<file path="src/rtl/dmem_arbiter.sv">
`default_nettype none
// ============================================================================
// Module   : dmem_arbiter
// Brief    : Shares one synchronous data_mem between the pipeline load/store
//            stage (P0) and the debug/loader port (P1), with locked sequences.
// Revision : 1.0 - initial release
// ============================================================================
module dmem_arbiter #(
    parameter int ADDR_W   = 32,
    parameter int ARB_MODE = 0,
    parameter int MAX_WAIT = 8
) (
    input  logic              clk,
    input  logic              rst,

    input  logic              p0_valid,
    output logic              p0_ready,
    input  logic              p0_we,
    input  logic [ADDR_W-1:0] p0_addr,
    input  logic [31:0]       p0_wdata,
    input  logic [3:0]        p0_wstrb,
    input  logic              p0_lock,
    output logic              p0_rvalid,
    output logic [31:0]       p0_rdata,

    input  logic              p1_valid,
    output logic              p1_ready,
    input  logic              p1_we,
    input  logic [ADDR_W-1:0] p1_addr,
    input  logic [31:0]       p1_wdata,
    input  logic [3:0]        p1_wstrb,
    input  logic              p1_lock,
    output logic              p1_rvalid,
    output logic [31:0]       p1_rdata,

    output logic              mem_re,
    output logic              mem_we,
    output logic [ADDR_W-1:0] mem_raddr,
    output logic [ADDR_W-1:0] mem_waddr,
    output logic [31:0]       mem_wdata,
    output logic [3:0]        mem_wstrb,
    input  logic [31:0]       mem_rdata
);

    localparam logic [1:0] c_OWN_NONE = 2'b00;
    localparam logic [1:0] c_OWN_P0   = 2'b01;
    localparam logic [1:0] c_OWN_P1   = 2'b10;

    logic [1:0]        r_owner;
    logic              r_rd_pend;
    logic              r_rd_own1;

    logic              w_pick1;
    logic              w_gnt0;
    logic              w_gnt1;
    logic              w_any;
    logic              w_sel_we;
    logic [ADDR_W-1:0] w_sel_addr;
    logic [31:0]       w_sel_wdata;
    logic [3:0]        w_sel_wstrb;

    // w_pick1 only decides ties when nobody holds the lock.
    always_comb begin
        w_gnt0 = 1'b0;
        w_gnt1 = 1'b0;
        if (!rst) begin
            case (r_owner)
                c_OWN_P0: w_gnt0 = p0_valid;
                c_OWN_P1: w_gnt1 = p1_valid;
                default: begin
                    if (p0_valid && p1_valid) begin
                        w_gnt1 = w_pick1;
                        w_gnt0 = !w_pick1;
                    end else begin
                        w_gnt0 = p0_valid;
                        w_gnt1 = p1_valid;
                    end
                end
            endcase
        end
    end

    generate
        if (ARB_MODE == 0) begin : g_rr
            logic r_last_p0;

            always_ff @(posedge clk or posedge rst) begin
                if (rst) begin
                    r_last_p0 <= 1'b0;
                end else if (w_gnt0) begin
                    r_last_p0 <= 1'b1;
                end else if (w_gnt1) begin
                    r_last_p0 <= 1'b0;
                end
            end

            assign w_pick1 = r_last_p0;
        end else begin : g_fixed
            localparam int c_WAIT_W = $clog2(MAX_WAIT + 1);
            localparam logic [c_WAIT_W-1:0] c_WAIT_MAX = c_WAIT_W'(MAX_WAIT);

            logic [c_WAIT_W-1:0] r_wait_cnt;

            // The counter is frozen while either side owns a locked sequence.
            always_ff @(posedge clk or posedge rst) begin
                if (rst) begin
                    r_wait_cnt <= '0;
                end else if (w_gnt1) begin
                    r_wait_cnt <= '0;
                end else if (r_owner == c_OWN_NONE) begin
                    if (!p1_valid) begin
                        r_wait_cnt <= '0;
                    end else if (r_wait_cnt != c_WAIT_MAX) begin
                        r_wait_cnt <= r_wait_cnt + c_WAIT_W'(1);
                    end
                end
            end

            assign w_pick1 = (r_wait_cnt == c_WAIT_MAX);
        end
    endgenerate

    always_ff @(posedge clk or posedge rst) begin
        if (rst) begin
            r_owner   <= c_OWN_NONE;
            r_rd_pend <= 1'b0;
            r_rd_own1 <= 1'b0;
        end else begin
            if (w_gnt0) begin
                r_owner <= p0_lock ? c_OWN_P0 : c_OWN_NONE;
            end else if (w_gnt1) begin
                r_owner <= p1_lock ? c_OWN_P1 : c_OWN_NONE;
            end
            r_rd_pend <= (w_gnt0 && !p0_we) || (w_gnt1 && !p1_we);
            r_rd_own1 <= w_gnt1;
        end
    end

    assign p0_ready    = w_gnt0;
    assign p1_ready    = w_gnt1;
    assign w_any       = w_gnt0 | w_gnt1;

    assign w_sel_we    = w_gnt1 ? p1_we    : p0_we;
    assign w_sel_addr  = w_gnt1 ? p1_addr  : p0_addr;
    assign w_sel_wdata = w_gnt1 ? p1_wdata : p0_wdata;
    assign w_sel_wstrb = w_gnt1 ? p1_wstrb : p0_wstrb;

    assign mem_re    = w_any & ~w_sel_we;
    assign mem_we    = w_any & w_sel_we;
    assign mem_raddr = mem_re ? w_sel_addr  : '0;
    assign mem_waddr = mem_we ? w_sel_addr  : '0;
    assign mem_wdata = mem_we ? w_sel_wdata : '0;
    assign mem_wstrb = mem_we ? w_sel_wstrb : 4'b0000;

    assign p0_rvalid = r_rd_pend & ~r_rd_own1;
    assign p1_rvalid = r_rd_pend & r_rd_own1;
    assign p0_rdata  = mem_rdata;
    assign p1_rdata  = mem_rdata;

endmodule
`default_nettype wire

</file>
<file path="config.mk">
export PLATFORM = ihp-sg13g2
export DESIGN_NAME = dmem_arbiter
export DESIGN_NICKNAME = d
export VERILOG_FILES = /design/src/rtl/dmem_arbiter.sv
export SDC_FILE = /design/constraint.sdc
export NUM_CORES = 1
export LEC_CHECK = 0
export BUFFER_PORTS_ARGS = -buffer_cell sg13g2_buf_2
export CAP_MARGIN = 15
export CORE_MARGIN = 24
export CORE_UTILIZATION = 35
export CTS_BUF_LIST = sg13g2_buf_4 sg13g2_buf_8 sg13g2_buf_16
export DETAILED_ROUTE_END_ITERATION = 10
export GPL_TIMING_DRIVEN = 0
export PLACE_DENSITY = 0.64
export SLEW_MARGIN = 20
export SYNTH_ARGS = -nofsm -noshare
export SYNTH_HDL_FRONTEND = slang
export SYNTH_SLANG_ARGS = --single-unit
</file>
<file path="constraint.sdc">
create_clock -name clk -period 2 [get_ports clk]
set_input_delay 0.4 -clock clk [delete_from_list [all_inputs] [get_ports clk]]
set_output_delay 0.4 -clock clk [all_outputs]
set_load 0.01 [all_outputs]
</file>
==> impl_metrics.yaml, run 1 <==
layout:
  final_layout_size_suffix_gt1_share_pct: 39.8
  final_core_utilization_pct: 54.5
  layout_filler_cell_count: 1302
  area.growth.synth_to_final_pct: 51.7
  nNetsFinal: 1251
  post_layout_nonfiller_instances: 1074
  diodes: 0
  stdcell_area_sq_um: 10900
sta:
  timing.final.setup_violations: 0
  min_period_over_period_pct: 96.4
  timing.fmax_mhz: 519
  post-route-worst-setup-slack_ns: 0.0728
  worst_slew_pin_tran_ns: 0.249
  final-hold-violation-count: 0
  final_max_slew_viol_count: 0
  timing.hold.ws_ns: 0.362
  drv_fanout: 0
  max_slew_margin_pct: 90.1
  final_period_minus_worst_setup_slack_ns: 1.93
  totalNegativeSetupSlack_ns: 0
  fin_skew_ns: 0.000807
power:
  total_leakage_power_nw: 625
  total_power_consumption_mw: 1.38
  power.ir.vdd_worst_uv: 1900
  power_density_nw_per_um2: 127
min_path:
  worstHoldPathCells: 1
  hold_path_class: "reg2reg"
  endpoint_worst_hold: "g_rr.r_last_p0"
  worstHoldStart: "g_rr.r_last_p0"
critical_path:
  cp_data_required_time_ns: 1.60
  reg2reg_depth: 9
  crit_type: "in2out"
  crit_fanout: 8
  critPathLaunchType: "input port"
  worst-r2r-setup-slack_ns: 0.85
  worstPathArrival_ns: 1.53
  endpoint_kind: "primary output"
  timing.rr.end: "r_rd_own1"
  rr_startpoint: "r_owner[1]"
global_routing:
  antenna_found_initial: 0
  groute.layer.metal3.usage_pct: 16.5
  grt_use_total_pct: 10.9
  first_global_vias: 5810
  maximum_number_of_pins_on_one_net_before_global_route_repair: 9
  globalRoutemetal4Util_pct: 0
  globalRoute.totalOverflow: 0
  grt.busiest_layer: "Metal2"
  metal2_global_route_usage_pct: 28.4
  first_pass_grt_wire_length_mm: 44.4
route:
  wire_length_reported_by_the_detailed_router_mm: 31.7
  drt-wirelength-per-cell_microns: 29.5
  post-route-drc-count: 0
  drt.antenna.violating_nets: 0
  avgViaCountPerCell: 5.37
  vias: 5769
  initialDrtViolationCount: 466
  router_iterations_before_antenna_repair: 5
synthesis:
  yosys_warnings: 1
  synth.mux.area_fraction_pct: 25.3
  syn-cell-area_sq_um: 7160
  largest_family_of_logic_cells_by_synthesized_area: "simple AND/OR/NAND/NOR gates"
  mappedNetlistNets: 862
  synth_compound_area_share_pct: 2.13
  yosys_register_bits: 5
  ys_seq_area_share_pct: 3.42
  post_synth.cell_area_avg_sq_um: 10.4
  synth_simple_gate_area_share_pct: 42.0
  yosys.area_share.xor_xnor_pct: 0
  netlist_instances: 686
  post_synth_num_cell_types: 26
clocking:
  cts_tree: "done"
  clk-insertion-delay-late_ns: 0.12
  root_buffer_cell: "sg13g2_buf_8"
  cts_made_buffers: 3
  clock-sinks: 5
  clkTransAtPathRegs_ns: 0.02
  clk_path_buf_depth: 2
  hold_buffer_count_at_cts: 0
  cts-htree-levels: 1
die:
  row_count: 37
  core_area_sq_um: 19900
  chipHeight_microns: 191
  effective_utilization_at_floorplan_pct: 35.9
  well_tap_count: 0
  floorplan.die_area_sq_um: 36500
  die_width_microns: 191
  top_level_ports: 346
placement:
  finalWeightedCongestion: 0.608
  post-place-cells: 1066
  placed_cell_area_sq_um: 10500
  post-place-ws_ns: -0.651
  dpl.hpwl_mm: 27.4
  io_buffer_count: 311
status:
  status: "completed"
job:
  cap_viol_max_count: 0
==> where the power goes <==
part           switching, mW  internal (mW)  total, mW
sequential           0.00868          0.155      0.164
clock                 0.0334          0.111      0.145
combinational          0.510          0.559       1.07
total                  0.552          0.825       1.38
==> worst max-delay path, stage by stage <==
cell,delay [ns]
sg13g2_buf_2,0.08
sg13g2_a21oi_1,0.11
sg13g2_buf_2,0.12
sg13g2_buf_4,0.10
sg13g2_buf_4,0.12
sg13g2_buf_2,0.11
sg13g2_buf_1,0.18
sg13g2_nor3_1,0.09
sg13g2_mux2_1,0.12
sg13g2_buf_2,0.09
==> cell type report <==
cell class / instances / area (sq um) / share of cell area, %
clock buffers: 3 / 70.8 / 0.652
plain buffers: 140 / 1590 / 14.7
flip-flops and latches: 5 / 245 / 2.26
multi-input cells: 473 / 5010 / 46.1
clock inverters: 1 / 5.44 / 0.0501
repair buffers: 384 / 3560 / 32.8
inverters: 68 / 372 / 3.43
==> state kept, by name (all words and copies together), names as in the netlist <==
signal          cells
g_rr.r_last_p0      1
r_owner             2
r_rd_own1           1
r_rd_pend           1
==> kinds of logic (layout without fill, tap and decap cells) <==
kind of cell    after synthesis  count (layout)
mux                         100             100
buf+inv                     208             596
compound gates               15              15
flops                         5               5
simple gates                358             358
==> how the worst max path moves through the flow <==
stage | startpoint | endpoint | slack (ns) | cells past startpoint
floorplan | p0_valid | mem_raddr[10] | 0.45 | 7
global placement | p1_we | mem_wdata[29] | 0.19 | 9
detailed placement | rst | mem_waddr[0] | -0.65 | 11
CTS | rst | mem_wdata[6] | 0.003 | 11
global route | r_owner[1] | mem_raddr[11] | -0.0002 | 11
finish | p1_valid | mem_raddr[11] | 0.07 | 10
==> Yosys cell counts <==
library cell | number | area share, %
sg13g2_nor2b_1 | 5 | 0.63
sg13g2_nor2_1 | 3 | 0.30
sg13g2_buf_2 | 43 | 5.4
sg13g2_nand2_1 | 136 | 14
sg13g2_buf_4 | 8 | 1.6
sg13g2_buf_8 | 2 | 0.66
sg13g2_or3_1 | 1 | 0.18
sg13g2_buf_16 | 10 | 6.3
sg13g2_or2_1 | 1 | 0.13
sg13g2_nand3b_1 | 1 | 0.18
sg13g2_mux2_1 | 100 | 25
sg13g2_o21ai_1 | 5 | 0.63
sg13g2_a221oi_1 | 1 | 0.20
sg13g2_inv_1 | 67 | 5.1
sg13g2_and3_1 | 1 | 0.18
sg13g2_nand2b_1 | 4 | 0.51
sg13g2_a21o_1 | 3 | 0.53
sg13g2_buf_1 | 77 | 7.8
sg13g2_dfrbpq_1 | 5 | 3.4
sg13g2_a21oi_1 | 6 | 0.76
sg13g2_nand2_2 | 1 | 0.15
sg13g2_nand3_1 | 1 | 0.13
sg13g2_nor3_1 | 202 | 26
sg13g2_nor2_2 | 1 | 0.15
sg13g2_inv_2 | 1 | 0.10
sg13g2_and2_1 | 1 | 0.13
==> repair_timing <==
action / in CTS / in global routing
setup endpoints to repair: 101 / 93
setup buffers: 2 / 2
pin swaps: 0 / 1
gates resized for setup: 34 / 38
==> placed cells by master, fill, tap and decap left out, drive strengths merged <==
cell and count:
and3 1, a221oi 1, dfrbpq 5, nand3b 1
or2 1, a21oi 6, nor2b 5, buf 527
or3 1, nand2b 4, and2 1, nand3 1
nor3 202, nand2 137, a21o 3, inv 69
nor2 4, o21ai 5, mux2 100
==> per-layer routing <==
metal   wire, microns  part of all wire (%)
Metal5              5                 0.016
Metal4            964                   3.0
Metal3          13400                    42
Metal2          17300                    55
Power figures use the tool's default switching activity.
==> run 2, diff against run 1 <==
--- a/config.mk
+++ b/config.mk
@@ -7,6 +7,7 @@
 export LEC_CHECK = 0
 export BUFFER_PORTS_ARGS = -buffer_cell sg13g2_buf_2
 export CAP_MARGIN = 15
+export CORE_ASPECT_RATIO = 0.8
 export CORE_MARGIN = 24
 export CORE_UTILIZATION = 35
 export CTS_BUF_LIST = sg13g2_buf_4 sg13g2_buf_8 sg13g2_buf_16
==> run 2 against run 1 <==
  * Non-clock buffer count is 6 higher
  * First-iteration DRC count decreased by 26%
  * Combinational power about the same
  * Final area increased by 0.35%
  * Setup slack gained 0.0063 ns
  * Clock power about the same
  * Die area increased by 0.23%
  * Largest cell class unchanged
==> impl_metrics.yaml, run 2 (same netlist as run 1, synthesis figures left out) <==
critical_path:
  cp_data_required_time_ns: 1.60
  critPathLaunchType: "input port"
  worstPathArrival_ns: 1.52
  crit_fanout: 8
  endpoint_kind: "primary output"
  crit_type: "in2out"
route:
  post-route-drc-count: 0
  wire_length_reported_by_the_detailed_router_mm: 31.7
  drt.antenna.violating_nets: 0
  drt-wirelength-per-cell_microns: 29.4
  vias: 5716
  avgViaCountPerCell: 5.29
  initialDrtViolationCount: 345
  router_iterations_before_antenna_repair: 4
layout:
  nNetsFinal: 1257
  area.growth.synth_to_final_pct: 52.2
  most_flop_heavy_register: "r_owner"
  post_layout_nonfiller_instances: 1080
  layout.cells.most_common_list: "sg13g2_buf_2, sg13g2_nor3_1, sg13g2_nand2_1"
  final_layout_size_suffix_gt1_share_pct: 39.7
  largest_reg_flops: 2
  diodes: 0
  final_core_utilization_pct: 54.7
  layout_commonest_cell: "sg13g2_buf_2"
  layout_filler_cell_count: 1295
status:
  status: "completed"
sta:
  drv_fanout: 0
  final_period_minus_worst_setup_slack_ns: 1.92
  min_period_over_period_pct: 96.0
  timing.fmax_mhz: 521
  max_slew_margin_pct: 92.4
  timing.final.setup_violations: 0
  worst_slew_pin_tran_ns: 0.190
  final-hold-violation-count: 0
  grt_setup_unrepaired: "no"
  fin_skew_ns: 0.0000195
  final_max_slew_viol_count: 0
  totalNegativeSetupSlack_ns: 0
clocking:
  hold_buffer_count_at_cts: 0
  clock-sinks: 5
  root_buffer_cell: "sg13g2_buf_8"
  clk-insertion-delay-late_ns: 0.12
  cts_tree: "done"
  cts-htree-levels: 1
  cts_made_buffers: 3
  clk_path_buf_depth: 2
  clkTransAtPathRegs_ns: 0.02
placement:
  post-place-cells: 1066
  finalWeightedCongestion: 0.595
  dpl.hpwl_mm: 27.6
  io_buffer_count: 311
die:
  floorplan.die_area_sq_um: 36600
  well_tap_count: 0
  die_width_microns: 208
  top_level_ports: 346
  row_count: 33
  chipHeight_microns: 176
  effective_utilization_at_floorplan_pct: 35.9
  core_area_sq_um: 19900
global_routing:
  grt_use_total_pct: 10.9
  first_global_vias: 6135
  globalRoute.totalOverflow: 0
  maximum_number_of_pins_on_one_net_before_global_route_repair: 9
  antenna_found_initial: 0
  first_pass_grt_wire_length_mm: 45.2
min_path:
  hold_path_class: "reg2reg"
job:
  cap_viol_max_count: 0
power:
  total_leakage_power_nw: 626
  power.ir.vdd_worst_uv: 1680
  power_density_nw_per_um2: 127
-- run 2: cell count changes in the layout (fill, tap and decap cells not counted), sizes merged --
| cell | delta |
|---|---|
| buf | +6 |
-- run 2: report_power, final --
part           internal (mW)  switching, mW
sequential             0.155        0.00832
combinational          0.558          0.513
clock                  0.111         0.0363
total                  0.825          0.558
-- run 2: critical path, stage by stage --
cell            delay, ns
sg13g2_buf_2         0.09
sg13g2_a21oi_1       0.08
sg13g2_buf_2         0.11
sg13g2_buf_4         0.10
sg13g2_buf_2         0.14
sg13g2_buf_2         0.12
sg13g2_buf_1         0.17
sg13g2_nor3_1        0.09
sg13g2_mux2_1        0.13
sg13g2_buf_2         0.10
-- run 2: worst paths after layout --
| kind | startpoint | endpoint | slack (ns) | cells after the start |
|---|---|---|---|---|
| worst max register to register | r_owner[1] | r_owner[0] | 0.81 | 7 |
| worst max-delay path | p1_valid | mem_waddr[27] | 0.08 | 10 |
| worst min register to register | g_rr.r_last_p0 | g_rr.r_last_p0 | 0.34 | 1 |
| min in group asynchronous | rst | r_owner[1] | 0.60 | 2 |
| max in group asynchronous | rst | g_rr.r_last_p0 | 1.38 | 2 |
| worst min-delay path | g_rr.r_last_p0 | g_rr.r_last_p0 | 0.34 | 1 |
-- run 2: metrics by stage --
stage	setup WS, ns	hold WS, ns	power (mW)	instance area [sq um]
after floorplan	0.452	0.312	0.761	7160
after global placement	0.215	0.332	1.13	9980
after detailed placement	-0.678	0.334	1.19	10500
after CTS	0.000931	0.340	1.36	10700
after global routing	0.00237	0.355	1.48	10900
final	0.0791	0.343	1.38	10900
-- run 2: layer usage --
layer	vias to the layer above	track usage (%)	routed length, microns
Metal1	2980	-	-
Metal3	78	18.8	14800
Metal2	2656	25.1	16400
Metal5	-	0	2
Metal4	2	0.301	432
-- run 2: repair_timing --
action,4_1_cts,5_1_grt
gates resized for setup,35,36
endpoints found under the setup margin,96,95
setup buffers,3,7
gates cloned,0,0
-- run 2: final cells by class --
cell class	instances	area, sq um	area share (%)
multi-input cells	473	5000	45.9
repair buffers	390	3620	33.3
plain buffers	140	1580	14.5
inverters	68	372	3.41
flip-flops and latches	5	245	2.25
clock buffers	3	70.8	0.649
clock inverters	1	5.44	0.0499
==> run 3, diff against run 2 <==
--- a/config.mk
+++ b/config.mk
@@ -7,14 +7,17 @@
 export LEC_CHECK = 0
 export BUFFER_PORTS_ARGS = -buffer_cell sg13g2_buf_2
 export CAP_MARGIN = 15
+export CELL_PAD_IN_SITES_DETAIL_PLACEMENT = 1
+export CELL_PAD_IN_SITES_GLOBAL_PLACEMENT = 1
 export CORE_ASPECT_RATIO = 0.8
 export CORE_MARGIN = 24
-export CORE_UTILIZATION = 35
+export CORE_UTILIZATION = 30
 export CTS_BUF_LIST = sg13g2_buf_4 sg13g2_buf_8 sg13g2_buf_16
 export DETAILED_ROUTE_END_ITERATION = 10
 export GPL_TIMING_DRIVEN = 0
-export PLACE_DENSITY = 0.64
+export PLACE_DENSITY = 0.81
 export SLEW_MARGIN = 20
 export SYNTH_ARGS = -nofsm -noshare
 export SYNTH_HDL_FRONTEND = slang
 export SYNTH_SLANG_ARGS = --single-unit
+export TNS_END_PERCENT = 1
==> constraint.sdc (replaced) <==
create_clock -name clk -period 1.91 [get_ports clk]
set_input_delay 0.382 -clock clk [delete_from_list [all_inputs] [get_ports clk]]
set_output_delay 0.382 -clock clk [all_outputs]
set_load 0.01 [all_outputs]
==> run 3 against run 2 <==
  * Setup slack got worse by 0.039 ns
  * Sequential cell count did not move
  * Global-route usage fell by 0.059 points
  * Cell count stayed put
  * Sequential power rose by 6%
  * Wire length is 12% higher
  * First-iteration DRC count shrank 10%
  * Via count increased by 2.2%
  * Combinational power increased by 10%
  * Register-to-register slack got worse by 0.09 ns
  * Worst hold slack better by 0.010 ns
  * Non-clock buffer count unchanged
  * Largest power group unchanged
==> impl_metrics.yaml, run 3 (same netlist as run 1, synthesis figures left out) <==
sta:
  timing.final.setup_violations: 0
  final_max_slew_viol_count: 0
  totalNegativeSetupSlack_ns: 0
  timing.fmax_mhz: 535
  final_period_minus_worst_setup_slack_ns: 1.87
  worst_slew_pin_tran_ns: 0.201
  min_period_over_period_pct: 97.9
  grt_setup_unrepaired: "yes"
  final-hold-violation-count: 0
  max_slew_margin_pct: 92.0
  drv_fanout: 0
  fin_skew_ns: 0.000598
critical_path:
  worstPathArrival_ns: 1.49
  cp_data_required_time_ns: 1.53
  crit_type: "in2out"
  critPathMaxStageDelay_ns: 0.18
  worst_setup_path_startpoint: "p0_valid"
  crit_path_cell_trace: "buf_8 > nor2b_2 > o21ai_1 > nand2_2 > buf_16 > buf_16 > buf_16 > buf_4 > mux2_1 > buf_2"
  crit_path_frequent_cell: "sg13g2_buf_16"
  endpoint_kind: "primary output"
  crit_fanout: 8
  critPathLaunchType: "input port"
  worst-r2r-setup-slack_ns: 0.72
  rr_startpoint: "r_owner[1]"
  reg2reg_depth: 9
  cp_slowest_cell: "sg13g2_o21ai_1"
power:
  power_switching_mw: 0.612
  total_leakage_power_nw: 689
  switching_part_of_the_total_power_pct: 40.6
  combinationalPowerShare_pct: 78.4
  clockPowerShare_pct: 10.1
  power_frac_seq_pct: 11.5
  power_density_nw_per_um2: 135
  p_int_mw: 0.895
  power.ir.vdd_worst_uv: 1840
job:
  cap_viol_max_count: 0
clocking:
  root_buffer_cell: "sg13g2_buf_8"
  clock-sinks: 5
  clk-insertion-delay-late_ns: 0.12
  cts_tree: "done"
  cts-htree-levels: 1
  clkTransAtPathRegs_ns: 0.02
  clk_path_buf_depth: 2
  cts_made_buffers: 3
min_path:
  hold_path_class: "reg2reg"
  worstHoldPathCells: 1
  worstHoldStart: "r_owner[0]"
die:
  floorplan.die_area_sq_um: 41100
  effective_utilization_at_floorplan_pct: 31.4
  core_area_sq_um: 22800
  row_count: 35
  chipHeight_microns: 186
  die_width_microns: 221
  well_tap_count: 0
  top_level_ports: 346
placement:
  placed_cell_area_sq_um: 10500
  post-place-cells: 1066
  dpl.hpwl_mm: 30.9
  finalWeightedCongestion: 0.603
  io_buffer_count: 311
global_routing:
  antenna_found_initial: 0
  maximum_number_of_pins_on_one_net_before_global_route_repair: 9
  grt_use_total_pct: 10.8
  first_global_vias: 6199
  globalRoute.totalOverflow: 0
  first_pass_grt_wire_length_mm: 50.1
status:
  status: "completed"
layout:
  stdcell_area_sq_um: 11100
  nNetsFinal: 1257
  largest_reg_flops: 2
  layout_commonest_cell: "sg13g2_buf_2"
  diodes: 0
  layout_filler_cell_count: 1891
  most_flop_heavy_register: "r_owner"
  area.growth.synth_to_final_pct: 55.5
  layout.cells.most_common_list: "sg13g2_buf_2, sg13g2_nor3_1, sg13g2_nand2_1"
  post_layout_nonfiller_instances: 1080
  final_layout_size_suffix_gt1_share_pct: 42.4
route:
  wire_length_reported_by_the_detailed_router_mm: 35.5
  drt-wirelength-per-cell_microns: 32.9
  post-route-drc-count: 0
  router_iterations_before_antenna_repair: 4
  vias: 5844
  initialDrtViolationCount: 310
  avgViaCountPerCell: 5.41
  drt.antenna.violating_nets: 0
-- run 3: cell types whose count changed in the layout (fill, tap and decap cells not counted) --
cell	previous run	this run
sg13g2_dfrbpq_1	5	4
sg13g2_buf_4	25	38
sg13g2_nor3_2	3	10
sg13g2_dfrbpq_2	0	1
sg13g2_buf_8	7	12
sg13g2_buf_2	379	380
sg13g2_buf_1	111	92
sg13g2_nor3_1	199	192
sg13g2_nor2b_2	0	1
sg13g2_nor2b_1	5	4
sg13g2_nand2_2	1	2
sg13g2_nand2_1	136	135
-- run 3: cell type report --
class / instances / area [sq um] / share of cell area [%]
Buffer: 140 / 1570 / 14.1
Clock buffer: 3 / 70.8 / 0.635
Clock inverter: 1 / 5.44 / 0.0489
Inverter: 68 / 372 / 3.34
Multi-Input combinational cell: 473 / 5060 / 45.5
Sequential cell: 5 / 247 / 2.22
Timing Repair Buffer: 390 / 3800 / 34.2
-- run 3: power groups by stage --
stage | Sequential (mW) | Combinational [mW] | Clock (mW)
6_report | 0.173 | 1.18 | 0.153
5_1_grt | 0.174 | 1.27 | 0.162
4_1_cts | 0.171 | 1.13 | 0.155
3_5_place_dp | 0.172 | 1.10 | 0
3_3_place_gp | 0.171 | 1.02 | 0
2_1_floorplan | 0.169 | 0.629 | 0
-- run 3: worst paths after layout --
path,endpoint
max,mem_waddr[29]
min reg2reg,r_owner[0]
max reg2reg,r_rd_own1
max in group asynchronous,r_rd_own1
min in group asynchronous,r_owner[0]
min,r_owner[0]
-- run 3: metrics by stage --
stage	utilization, %	setup slack, ns	hold slack, ns	power [mW]
global route	48.8	-0.0277	0.368	1.61
global placement	43.8	0.159	0.328	1.19
floorplan	-	0.398	0.312	0.797
finish	48.8	0.0399	0.353	1.51
detailed placement	46.0	-0.713	0.341	1.27
CTS	47.3	-0.00783	0.346	1.46
-- run 3: what timing repair did --
item                       in CTS  in global routing
setup buffers                   6                  4
hold buffers                    0                  0
pin swaps                       0                  2
setup endpoints to repair     100                 96
resized for setup              57                 66
-- run 3: worst max-delay path, delay by kind of cell --
kind	cells	cell delay [ns]
simple gates	2	0.22
compound gates	1	0.18
mux	1	0.14
buf+inv	6	0.55
-- run 3: per-layer routing --
metal | share of wire, % | wire [microns] | vias to the layer above | global-route usage, %
Metal2 | 55 | 19400 | 2783 | 26.9
Metal4 | 1.7 | 588 | 0 | 0.0983
Metal3 | 44 | 15500 | 85 | 17.4
Metal5 | 0 | 0 | - | 0
Metal1 | - | - | 2976 | -
